--- config.mk ---
export PLATFORM = asap7
export DESIGN_NAME = pc_flow_controller
export DESIGN_NICKNAME = d
export VERILOG_FILES = /design/src/rtl/pc_flow_controller.sv
export SDC_FILE = /design/constraint.sdc
export NUM_CORES = 1
export LEC_CHECK = 0
export ABC_AREA = 1
export BUFFER_PORTS_ARGS = -buffer_cell BUFx2_ASAP7_75t_R
export CORE_MARGIN = 3
export CORE_UTILIZATION = 45
export CORNER = TC
export DETAILED_ROUTE_END_ITERATION = 12
export PLACE_DENSITY = 0.75
export SLEW_MARGIN = 20
export SYNTH_ARGS = -nofsm -noshare
export SYNTH_HDL_FRONTEND = slang
export SYNTH_SLANG_ARGS = --single-unit
--- constraint.sdc ---
# times in ps, capacitances in fF
create_clock -name clk -period 250 [get_ports clk]
set_input_delay 50 -clock clk [delete_from_list [all_inputs] [get_ports clk]]
set_output_delay 50 -clock clk [all_outputs]
set_load 10 [all_outputs]
--- src/rtl/pc_flow_controller.sv ---
`default_nettype none
// ============================================================================
// Module      : pc_flow_controller
// Description : Fetch-PC register with branch/jump redirect, stall hold and
//               post-redirect flush sequencing.
// Revision    : 1.0 - initial release
// ============================================================================
module pc_flow_controller #(
    parameter logic [31:0] RESET_PC = 32'h0000_0000,
    parameter int unsigned BR_FLUSH = 2
) (
    input  logic        clk,
    input  logic        rst_n,
    input  logic        in_stall,
    input  logic        in_branch_taken,
    input  logic [31:0] in_branch_target,
    input  logic        in_jump,
    input  logic [31:0] in_jump_target,
    output logic [31:0] out_pc,
    output logic        out_branch_sel,
    output logic        out_jump_sel,
    output logic        out_flush,
    output logic [1:0]  out_state
);

    localparam logic [1:0]  C_ST_RUN     = 2'b00;
    localparam logic [1:0]  C_ST_STALL   = 2'b01;
    localparam logic [1:0]  C_ST_FLUSH   = 2'b10;
    localparam logic [1:0]  C_BR_FLUSH   = BR_FLUSH[1:0];
    localparam logic [31:0] C_ALIGN_MASK = 32'hFFFF_FFFC;
    localparam logic [31:0] C_PC_STEP    = 32'd4;

    logic [1:0]  state_q, state_d;
    logic [1:0]  fcnt_q,  fcnt_d;
    logic [31:0] pc_q,    pc_d;
    logic        w_in_flush;
    logic        w_br_acc;
    logic        w_jmp_acc;

    // Redirect requests arriving during FLUSH come from wrong-path instructions.
    // Gating with rst_n keeps the mux selects quiet while reset is held.
    assign w_in_flush = (state_q == C_ST_FLUSH);
    assign w_br_acc   = rst_n & in_branch_taken & ~w_in_flush;
    assign w_jmp_acc  = rst_n & in_jump & ~in_stall & ~w_in_flush & ~w_br_acc;

    // State register
    always_ff @(posedge clk or negedge rst_n) begin
        if (!rst_n) begin
            state_q <= C_ST_RUN;
            fcnt_q  <= 2'd0;
            pc_q    <= RESET_PC;
        end else begin
            state_q <= state_d;
            fcnt_q  <= fcnt_d;
            pc_q    <= pc_d;
        end
    end

    // Next-state and next-PC logic
    always_comb begin
        state_d = state_q;
        fcnt_d  = fcnt_q;
        pc_d    = pc_q + C_PC_STEP;

        if (w_br_acc) begin
            pc_d = in_branch_target & C_ALIGN_MASK;
        end else if (w_jmp_acc) begin
            pc_d = in_jump_target & C_ALIGN_MASK;
        end else if (in_stall) begin
            pc_d = pc_q;
        end

        if (w_br_acc) begin
            state_d = C_ST_FLUSH;
            fcnt_d  = C_BR_FLUSH;
        end else if (w_jmp_acc) begin
            state_d = C_ST_FLUSH;
            fcnt_d  = 2'd1;
        end else begin
            case (state_q)
                C_ST_RUN, C_ST_STALL: begin
                    state_d = in_stall ? C_ST_STALL : C_ST_RUN;
                end
                C_ST_FLUSH: begin
                    if (fcnt_q <= 2'd1) begin
                        fcnt_d  = 2'd0;
                        state_d = in_stall ? C_ST_STALL : C_ST_RUN;
                    end else begin
                        fcnt_d  = fcnt_q - 2'd1;
                    end
                end
                default: begin
                    state_d = C_ST_RUN;
                    fcnt_d  = 2'd0;
                end
            endcase
        end
    end

    // Outputs
    always_comb begin
        out_pc         = pc_q;
        out_state      = state_q;
        out_flush      = w_in_flush;
        out_branch_sel = w_br_acc;
        out_jump_sel   = w_jmp_acc;
    end

endmodule
`default_nettype wire

# After elaboration in Yosys (flattened, before gate mapping)
# Cells that the tools add are included.
[op_classes] add_sub_neg=2 order_cmp=1 eq_ne=5 n_mux=12 bitwise_logic=9 reduce_logical=2
[op_table] operator="32-bit 2-to-1 mux" n=3
[op_table] operator="32-bit by 3-bit adder with 32-bit output (second input constant)" n=1
[op_table] operator="2-bit 2-to-1 mux" n=6
[op_table] operator="2-bit case mux with 2 select lines" n=2
[op_table] operator="1-bit bitwise AND" n=6
[op_table] operator="4-bit by 2-bit inequality test with 1-bit output (second input constant)" n=1
[op_table] operator="3-bit by 1-bit inequality test with 1-bit output (second input constant)" n=1
[op_table] operator="3-bit inequality test (second input constant)" n=1
[op_table] operator="1-bit NOT" n=3
[op_table] operator="2-bit by 1-bit == test with 1-bit output (second input constant)" n=1
[op_table] operator="2-bit == test (second input constant)" n=1
[op_table] operator="2-bit by 1-bit less-or-equal comparator with 1-bit output (second input constant)" n=1
[op_table] operator="2-bit zero test" n=1
[op_table] operator="2-bit OR reduction" n=1
[op_table] operator="2-bit by 1-bit subtractor with 2-bit output (second input constant)" n=1
[op_table] operator="1-bit 2-to-1 mux" n=1
[totals] register_bits=36 input_bits=69 out_inout_bits=37 wordCells=34

# Depth between registers and ports, before layout
# Gate-level depths: netlist of the first run.
[depth] ltp_word=7 mapped_depth=9 mapped_depth_nobuf=9

# Worst setup path before layout of the first run
# OpenSTA, ideal clock, no wires.
[synth_timing] kind="flip-flop to flip-flop" start="register pc_q[20] (netlist: out_pc[20])" end="register pc_q[29] (netlist: out_pc[29])" setup_time_ps=22.9 arrival_time_ps=263.8 required_time_ps=227.1 path_slack_ps=-36.7 stages_incl_launch_ff=8 path_buffers=0 period_less_slack_ps=286.7 cell_sequence="DFFASRHQNx1 > INVx1 > AND2x2 > NAND2x1 > NOR2x1 > NAND3x1 > AOI21x1 > OAI21x1"
[synth_via] elab_chain_cells=4
[synth_rtl] element="from (decl)" line="35" source="logic [31:0] pc_q, pc_d;"
[synth_rtl] element="from (signal assigned)" line="55" source="pc_q <= pc_d;"
[synth_rtl] element="32-bit by 3-bit adder with 32-bit output" line="63" source="pc_d = pc_q + C_PC_STEP;"
[synth_rtl] element="32-bit 2-to-1 mux" line="69" source="end else if (in_stall) begin"
[synth_rtl] element="32-bit 2-to-1 mux" line="67" source="end else if (w_jmp_acc) begin"
[synth_rtl] element="32-bit 2-to-1 mux" line="65" source="if (w_br_acc) begin"
# No other way between the ends. The select of a mux whose other input is x is not followed.
# A chain may end at the register's enable or synchronous reset.

# Worst setup path after layout of the first run
[layout_timing] start="register state_q[0] (netlist: out_state[0])" end="output out_branch_sel"
[layout_via] elab_chain_cells=3
[layout_rtl] element="from (decl)" line="33" source="logic [1:0] state_q, state_d;"
[layout_rtl] element="from (signal assigned)" line="53" source="state_q <= state_d;"
[layout_rtl] element="2-bit == test" line="42" source="assign w_in_flush = (state_q == C_ST_FLUSH);"
[layout_rtl] element="1-bit NOT" line="43" source="assign w_br_acc = rst_n & in_branch_taken & ~w_in_flush;"
[layout_rtl] element="1-bit bitwise AND" line="43"
[layout_rtl] element="to (decl)" line="20" source="output logic out_branch_sel,"
# No other way between the ends.

==> impl_metrics.tcl, run 1 <==
set metrics [dict create \
    status "finished with violations" \
    violations "negative setup slack" \
    clockBufferDepth 2 \
    gp_congestion 0.5603 \
    cts_sinks 34 \
    grt_pass1_wl_um 2030 \
    synth_top_cell_by_area "DFFASRHQNx1" \
    grt_max_degree 35 \
    yosysWarnings 1 \
    drive_gt1_share_pct 45.72 \
    die_h_um 16.12 \
    cp_max_fo 3 \
    cts_buffers 5 \
    fin_crit_ps 280.9 \
    routed_via_density 6.197 \
    tightestPinTransition_ps 106.6 \
    drc 0 \
    worstSetupStartpointType "register" \
    clkTransAtPathRegs_ps 35 \
    num_io_pins 106 \
    synth_xor_area_share_pct 1.742 \
    num_rows 36 \
    ys.flop_type "DFFASRHQNx1" \
    ant_nets 0 \
    fin_crit_sh_pct 112.4 \
    worstPathArrival_ps 231 \
    yosysSeqAreaShare_pct 27.99 \
    required_ps 200 \
    htreeDepth 2 \
    async_flop_share_pct 100.0 \
    pre_cts_ws_ps -13.24 \
    die_area_sq_um 259.7 \
    fmax_mhz 3560 \
    num-fill-cells 543 \
    insertedDiodeCount 0 \
    clock_latency_ps 54 \
    hold_slack_ps 9.686 \
    dr.pass1.iters 2 \
    cts_tree "built" \
    synth_cells 381 \
    mostFrequentLayoutCells "BUFx2 (73), BUFx3 (69), INVx1 (48)" \
    vdd_drop_max_mv 4.370 \
    setup_viol 36 \
    endpoint_kind "output port" \
    max-cap-violations 0 \
    cts_root_buffer "BUFx2" \
    port_buffers 99 \
    routed_wl_um 1339 \
    synth_compound_area_share_pct 32.87 \
    core_sq_um 97.63 \
    path_class "reg2out" \
    num_vias 4065 \
    initial_core_util_pct 47.16 \
    avgSynthCellArea_sq_um 0.1209 \
    globalRoute.totalOverflow 0 \
    areaGrowthSynthToFinish_pct 45.00 \
    fin_tns_setup_ps -677.1 \
    grt_use_total_pct 6.031 \
    synth.top_cells.by_area "DFFASRHQNx1 (28%), OAI21x1 (9.9%), AOI22x1 (8.9%)" \
    drtIter0Drc 67 \
    wl_per_cell_um 2.041 \
    p_leak_nw 56.83 \
    finalMaxSlewViolations 0 \
    finalHoldViolCount 0 \
    timing.final.ws_setup_ps -30.93 \
    synth_top_cell_area_share_pct 27.99 \
    layout_commonest_cell "BUFx2" \
    ys_seq_elements 34 \
    power_density_mw_per_mm2 14230 \
    hp-class "in2reg" \
    dieWidth_um 16.12 \
    fin_skew_ps 6.109 \
    synth.distinct_cells 32 \
    first_global_vias 3923 \
    synth_comb_area_leader "compound AO/OA/AOI/OAI gates" \
    hpwl_um 1126 \
    synthAdderAreaFrac_pct 0 \
    synth_area_sq_um 46.04 \
    rsz0062_at_grt "yes" \
    nets 652 \
    max_slew_margin_pct 66.68 \
    yosys.area_share.simple_pct 26.47 \
]
registers in the layout, summed over array words and instances (netlist names):
signal     count
out_pc        30
fcnt_q         2
out_state      2
what timing repair did:
action | CTS | global route
endpoints found under the setup margin | 60 | 63
pin swaps | 4 | 9
gates resized for setup | 55 | 48
hold buffers | 0 | 0
setup buffers | 18 | 11
kinds of logic (layout without fill, tap and decap cells):
logic type             count (synthesis)  count (layout)
AO/OA/AOI/OAI                        130             130
AND/OR/NAND/NOR                      122             122
buffers and inverters                 88             257
flip-flops                            34              34
XOR/XNOR                               5               5
other                                  2              36
cell usage after synthesis (2+ instances only):
cell	count
AO21x1	29
AND3x1	11
NOR2x1	36
INVx1	66
NOR2x2	5
AND2x2	19
INVx3	2
OAI22x1	2
OA21x2	12
AOI211x1	2
AOI21x1	17
OR3x1	4
DFFASRHQNx1	34
INVx2	3
BUFx6f	5
NAND2x2	11
NAND2x1	27
BUFx2	5
XOR2x2	5
AOI22x1	28
NAND3x1	4
OAI21x1	39
AND4x1	2
BUFx3	5
per-stage QoR:
step | util (%) | cells | power (W) | cell area (sq um)
detailed placement | 62.23 | 623 | 0.0007539 | 60.75
finish | 68.38 | 656 | 0.0009498 | 66.76
floorplan | - | 415 | 0.0006202 | 48.60
CTS | 66.29 | 648 | 0.0009189 | 64.72
global route | 68.38 | 656 | 0.0009841 | 66.76
global placement | 62.23 | 623 | 0.0007496 | 60.75
per-layer routing:
layer | share of wire [%] | track usage [%] | wire length (um) | vias up
M6 | 0 | 0 | 0 | 0
M4 | 16 | 3.943 | 212 | 56
M1 | - | - | - | 1606
M7 | 0 | 0 | 0 | -
M2 | 33 | 12.13 | 447 | 2157
M3 | 44 | 10.94 | 585 | 246
M5 | 6.9 | 2.674 | 93 | 0
final timing paths:
check / start / end / slack (ps) / cells after the start
min in group asynchronous: rst_n / out_pc[24] / 26 / 2
worst max-delay path: out_state[0] / out_branch_sel / -31 / 5
worst max register to register: out_state[0] / out_pc[28] / -25 / 8
max in group asynchronous: rst_n / out_pc[28] / 191 / 2
worst min-delay path: in_branch_target[3] / out_pc[3] / 10 / 3
worst min register to register: out_pc[4] / out_pc[4] / 73 / 2
report_power, final:
part | switching, W | total [W] | internal (W)
registers | 0.0000353 | 0.000219 | 0.000184
logic | 0.000359 | 0.000614 | 0.000255
clock network | 0.0000565 | 0.000117 | 0.0000603
critical path: stages (launching register included):
cell	delay, ps
DFFASRHQNx1	77
INVx3	12
OA21x2	33
NAND2x2	20
INVx4	11
BUFx12f	21
final cells by class:
class | count | area (sq um) | area share, %
tap | 72 | 2.100 | 3.145
clock buffer | 8 | 0.8894 | 1.332
timing repair buffer | 177 | 17.38 | 26.03
sequential | 34 | 12.89 | 19.31
inverter | 72 | 3.689 | 5.525
tie | 36 | 1.575 | 2.359
multi-input combinational | 257 | 28.24 | 42.30
(Power assumes the default switching activity.)
==> inputs of run 2 (changes only) <==
--- a/config.mk
+++ b/config.mk
@@ -8,10 +8,11 @@
 export ABC_AREA = 1
 export BUFFER_PORTS_ARGS = -buffer_cell BUFx2_ASAP7_75t_R
 export CORE_MARGIN = 3
-export CORE_UTILIZATION = 45
+export CORE_UTILIZATION = 50
 export CORNER = TC
 export DETAILED_ROUTE_END_ITERATION = 12
-export PLACE_DENSITY = 0.75
+export GPL_ROUTABILITY_DRIVEN = 0
+export PLACE_DENSITY = 0.79
 export SLEW_MARGIN = 20
 export SYNTH_ARGS = -nofsm -noshare
 export SYNTH_HDL_FRONTEND = slang
==> constraint.sdc (replaced) <==
# times in ps, capacitances in fF
create_clock -name clk -period 330 [get_ports clk]
set_input_delay 66 -clock clk [delete_from_list [all_inputs] [get_ports clk]]
set_output_delay 66 -clock clk [all_outputs]
set_load 10 [all_outputs]
==> run 2 against run 1 <==
  * The flow now finishes without violations
  * Core utilization shrank 3.2 points
  * Clock-buffer cell count is the same
  * Sequential power shrank 18%
  * Clock skew shrank 0.16 ps
  * Via count shrank 6.4%
  * Clock power shrank 28%
  * Critical path depth is the same
  * Critical endpoint is now out_jump_sel
  * Largest power group unchanged
==> impl_metrics.tcl, run 2 (synthesized netlist as in run 1, its figures left out) <==
set metrics [dict create \
    path_class "reg2out" \
    htreeDepth 2 \
    num_vias 3806 \
    routed_wl_um 1241 \
    dr.pass1.iters 4 \
    max_slew_margin_pct 63.21 \
    finalHoldViolCount 0 \
    p_leak_nw 39.85 \
    placedInstanceArea_sq_um 55.96 \
    rsz0062_at_grt "no" \
    clkTransAtPathRegs_ps 35 \
    setup_viol 0 \
    dieWidth_um 15.60 \
    power_density_mw_per_mm2 10710 \
    first_global_vias 3631 \
    die_area_sq_um 243.2 \
    wl_m4_um 202 \
    finalInstanceArea_sq_um 57.23 \
    multi_input_area_sq_um 28.12 \
    cts_sinks 34 \
    tightestPinTransition_ps 117.7 \
    cts_tree "built" \
    max-cap-violations 0 \
    hpwl_um 1033 \
    num_rows 34 \
    routed_via_density 6.484 \
    cts_root_buffer "BUFx2" \
    core_sq_um 87.74 \
    drive_gt1_share_pct 35.07 \
    nets 587 \
    die_h_um 15.60 \
    worstPathArrival_ps 248 \
    final_cells 587 \
    fin_crit_sh_pct 95.25 \
    grt_pass1_wl_um 1890 \
    grt_max_degree 35 \
    grt_use_total_pct 6.033 \
    hp-class "in2reg" \
    wl_per_cell_um 2.114 \
    port_buffers 99 \
    required_ps 264 \
    m2Wirelength_um 397 \
    drtIter0Drc 74 \
    fmax_mhz 3181 \
    rr_startpoint "out_pc[2]" \
    mostFrequentLayoutCells "BUFx2 (104), INVx1 (66), OAI21x1 (39)" \
    placedCellCount 574 \
    largest_reg_flops 30 \
    fin_tns_setup_ps 0 \
    clock_latency_ps 53 \
    drc 0 \
    endpoint_kind "output port" \
    power_w 0.0006131 \
    num-fill-cells 517 \
    final_util_pct 65.22 \
    holdCritStartpoint "in_branch_target[23]" \
    cp_max_fo 4 \
    holdBufCountCts 0 \
    regArea_sq_um 12.89 \
    insertedDiodeCount 0 \
    areaGrowthSynthToFinish_pct 24.29 \
    globalRoute.totalOverflow 0 \
    wl_m3_um 533 \
    cts_buffers 5 \
    num_io_pins 106 \
    layout_commonest_cell "BUFx2" \
    initial_core_util_pct 52.48 \
    ant_nets 0 \
    fin_skew_ps 5.951 \
    worstSetupStartpointType "register" \
    crit_path_start "out_state[0]" \
    finalMaxSlewViolations 0 \
    status "complete, no violations" \
    vdd_drop_max_mv 2.874 \
    fin_crit_ps 314.3 \
    clockBufferDepth 2 \
]
-- run 2: changes by cell type in the layout (fill, tap and decap cells not counted), moves of 5 or more --
cell and delta:
BUFx2 +31, BUFx6f -26, BUFx3 -58, INVx2 -12, BUFx12f -6, INVx1 +18
BUFx4f -5
-- run 2: critical path: stages (launching register included) --
cell and delay (ps):
DFFASRHQNx1 76, INVx3 17, OA21x2 34, NAND2x2 13
INVx2 13, BUFx2 39
-- run 2: final timing paths --
| check | to | slack, ps | depth (start not counted) |
|---|---|---|---|
| max | out_jump_sel | 16 | 5 |
| min reg2reg | out_pc[4] | 63 | 1 |
| max reg2reg | out_pc[21] | 28 | 8 |
| max in group asynchronous | out_pc[16] | 250 | 2 |
| min | out_pc[23] | 27 | 3 |
| min in group asynchronous | out_pc[24] | 38 | 2 |
-- run 2: final cells by class --
cell class / count / area share [%]
clock buffer: 8 / 1.427
inverter: 72 / 5.758
multi-input combinational: 257 / 49.15
sequential: 34 / 22.52
tap: 68 / 3.465
tie: 36 / 2.752
timing repair buffer: 112 / 14.93
-- run 2: power by group --
part | internal [W] | switching (W)
Clock | 0.0000411 | 0.0000427
Combinational | 0.000115 | 0.000234
Sequential | 0.000139 | 0.0000407
-- run 2: metal layers --
metal  share of wire [%]  vias up  track usage [%]
M5                   8.6        4            3.226
M1                     -     1476                -
M3                    43      248            10.84
M6                     0        0                0
M7                     0        -                0
M2                    32     2021            11.56
M4                    16       57            4.262
-- run 2: timing repair --
item | in CTS | in global routing
setup buffers | 2 | 3
setup endpoints to repair | 1 | 1
pin swaps | 0 | 1
resized for setup | 1 | 0
hold endpoints to repair | 0 | 0
-- run 2: per-stage QoR --
stage          setup slack (ps)  hold WS [ps]
2_1_floorplan             36.91         44.84
3_3_place_gp              39.18         63.69
3_5_place_dp              34.65         64.02
4_1_cts                  0.3885         26.08
5_1_grt                   5.344         22.71
6_report                  15.67         26.95
==> inputs of run 3 (changes only) <==
--- a/config.mk
+++ b/config.mk
@@ -12,7 +12,7 @@
 export CORNER = TC
 export DETAILED_ROUTE_END_ITERATION = 12
 export GPL_ROUTABILITY_DRIVEN = 0
-export PLACE_DENSITY = 0.79
+export PLACE_DENSITY = 0.78
 export SLEW_MARGIN = 20
 export SYNTH_ARGS = -nofsm -noshare
 export SYNTH_HDL_FRONTEND = slang
==> constraint.sdc (replaced) <==
# times in ps, capacitances in fF
create_clock -name clk -period 315 [get_ports clk]
set_input_delay 63 -clock clk [delete_from_list [all_inputs] [get_ports clk]]
set_output_delay 63 -clock clk [all_outputs]
set_load 10 [all_outputs]
==> run 3 against run 2 <==
  * Critical endpoint unchanged
  * Setup slack lost 5.6 ps
  * Clock power grew 11%
  * Global-route usage grew 0.093 points
  * Register-to-register slack lost 17 ps
  * Largest cell class unchanged
  * Die area is the same
  * Largest power group unchanged
==> impl_metrics.tcl, run 3 (synthesized netlist as in run 1, its figures left out) <==
set metrics [dict create \
    r2r-end "out_pc[17]" \
    initial_core_util_pct 52.48 \
    insertedDiodeCount 0 \
    drtIter0Drc 55 \
    nets 586 \
    p_comb_share_pct 56.7 \
    cts_root_buffer "BUFx2" \
    worstPathArrival_ps 242 \
    vdd_drop_max_mv 2.939 \
    die_h_um 15.60 \
    power_frac_seq_pct 29.0 \
    port_buffers 99 \
    crit_path_start "out_state[0]" \
    grt_pass1_wl_um 1910 \
    power_density_mw_per_mm2 11330 \
    cts_sinks 34 \
    fin_tns_setup_ps 0 \
    intPower_w 0.0003139 \
    dr.pass1.iters 4 \
    finalInstanceArea_sq_um 57.11 \
    endpoint "out_jump_sel" \
    drive_gt1_share_pct 34.94 \
    hpwl_um 1047 \
    tightestPinTransition_ps 106.4 \
    layout_commonest_cell "BUFx2" \
    p_leak_nw 39.58 \
    globalRoute.totalOverflow 0 \
    num_vias 3821 \
    endpoint_kind "output port" \
    status "complete, no violations" \
    rrSetupSlack_ps 11 \
    finalHoldViolCount 0 \
    clock_latency_ps 53 \
    grt_use_total_pct 6.126 \
    routed_wl_um 1258 \
    cts_tree "built" \
    max-cap-violations 0 \
    hp-class "in2reg" \
    num_rows 34 \
    routed_via_density 6.520 \
    cts_buffers 5 \
    required_ps 252 \
    rsz0062_at_grt "no" \
    holdBufCountCts 0 \
    first_global_vias 3599 \
    largest_reg_flops 30 \
    p_switching_w 0.0003333 \
    die_area_sq_um 243.2 \
    max_slew_margin_pct 66.74 \
    switching_share_pct 51.49 \
    ant_nets 0 \
    drc 0 \
    areaGrowthSynthToFinish_pct 24.03 \
    worstSetupStartpointType "register" \
    grt_max_degree 35 \
    dieWidth_um 15.60 \
    setup_viol 0 \
    finalMaxSlewViolations 0 \
    core_sq_um 87.74 \
    fin_crit_ps 305.0 \
    placedInstanceArea_sq_um 56.02 \
    fin_skew_ps 4.879 \
    num_io_pins 106 \
    mostFrequentLayoutCells "BUFx2 (102), INVx1 (66), OAI21x1 (39)" \
    cp_max_fo 4 \
    reg2reg_depth 8 \
    clockBufferDepth 2 \
    htreeDepth 2 \
    wl_per_cell_um 2.147 \
    fmax_mhz 3279 \
    clkTransAtPathRegs_ps 35 \
    rr_startpoint "out_state[0]" \
    power_frac_clock_pct 14.3 \
    fin_crit_sh_pct 96.81 \
    path_class "reg2out" \
]
-- run 3: cell types whose count changed in the layout (fill, tap and decap cells not counted) --
cell and change:
BUFx10 -1, BUFx2 -2, BUFx3 +2, BUFx6f -2, BUFx8 +2
-- run 3: what timing repair did --
item / in CTS / in global routing
setup endpoints to repair: 1 / 1
hold endpoints to repair: 0 / 0
cloned: 0 / 0
gates resized for setup: 1 / 1
pin swaps: 1 / 0
setup buffers: 2 / 0
-- run 3: how the worst min path moves through the flow --
stage / start / endpoint / slack (ps) / cells after the start
2_1_floorplan: rst_n / fcnt_q[0] / 42 / 0
6_report: in_branch_target[11] / out_pc[11] / 24 / 3
4_1_cts: in_branch_target[7] / out_pc[7] / 23 / 3
3_3_place_gp: out_pc[4] / out_pc[4] / 64 / 1
5_1_grt: in_branch_target[7] / out_pc[7] / 19 / 3
3_5_place_dp: out_pc[4] / out_pc[4] / 65 / 1
-- run 3: final cells by class --
cell class	count	area, sq um
Clock buffer	8	0.8894
Fill cell	520	30.63
Inverter	72	3.295
Multi-Input combinational cell	257	28.12
Sequential cell	34	12.89
Tap cell	68	1.983
Tie cell	36	1.575
Timing Repair Buffer	111	8.354
-- run 3: per-layer routing --
metal / share of wire, % / vias to the layer above / GRT usage [%] / wire length, um
M7: 0 / - / 0 / 0
M6: 0 / 0 / 0 / 0
M5: 6.9 / 0 / 2.675 / 87
M4: 16 / 59 / 4.534 / 206
M3: 44 / 251 / 11.48 / 557
M2: 32 / 2037 / 11.53 / 407
M1: - / 1474 / - / -
-- run 3: critical path, stage by stage, from the launching register on --
cell,delay [ps]
DFFASRHQNx1,78
INVx3,16
OA21x2,34
NAND2x2,13
INVx2,14
BUFx3,32
-- run 3: through the flow --
| step | setup WS, ps | power, W | instances | hold slack [ps] | utilization, % |
|---|---|---|---|---|---|
| 2_1_floorplan | 24.91 | 0.0004850 | 415 | 41.84 | - |
| 3_3_place_gp | 32.30 | 0.0005549 | 576 | 63.92 | 63.84 |
| 3_5_place_dp | 28.67 | 0.0005589 | 576 | 65.23 | 63.84 |
| 4_1_cts | 2.426 | 0.0006517 | 586 | 22.75 | 65.07 |
| 5_1_grt | 1.024 | 0.0006712 | 586 | 18.72 | 65.09 |
| 6_report | 10.04 | 0.0006472 | 586 | 24.35 | 65.09 |
-- run 3: power groups by stage --
stage	sequential, W	clock, W	combinational, W
finish	0.000188	0.0000928	0.000367
global route	0.000190	0.0000978	0.000383
floorplan	0.000187	0	0.000298
detailed placement	0.000192	0	0.000367
CTS	0.000188	0.0000938	0.000370
global placement	0.000191	0	0.000364
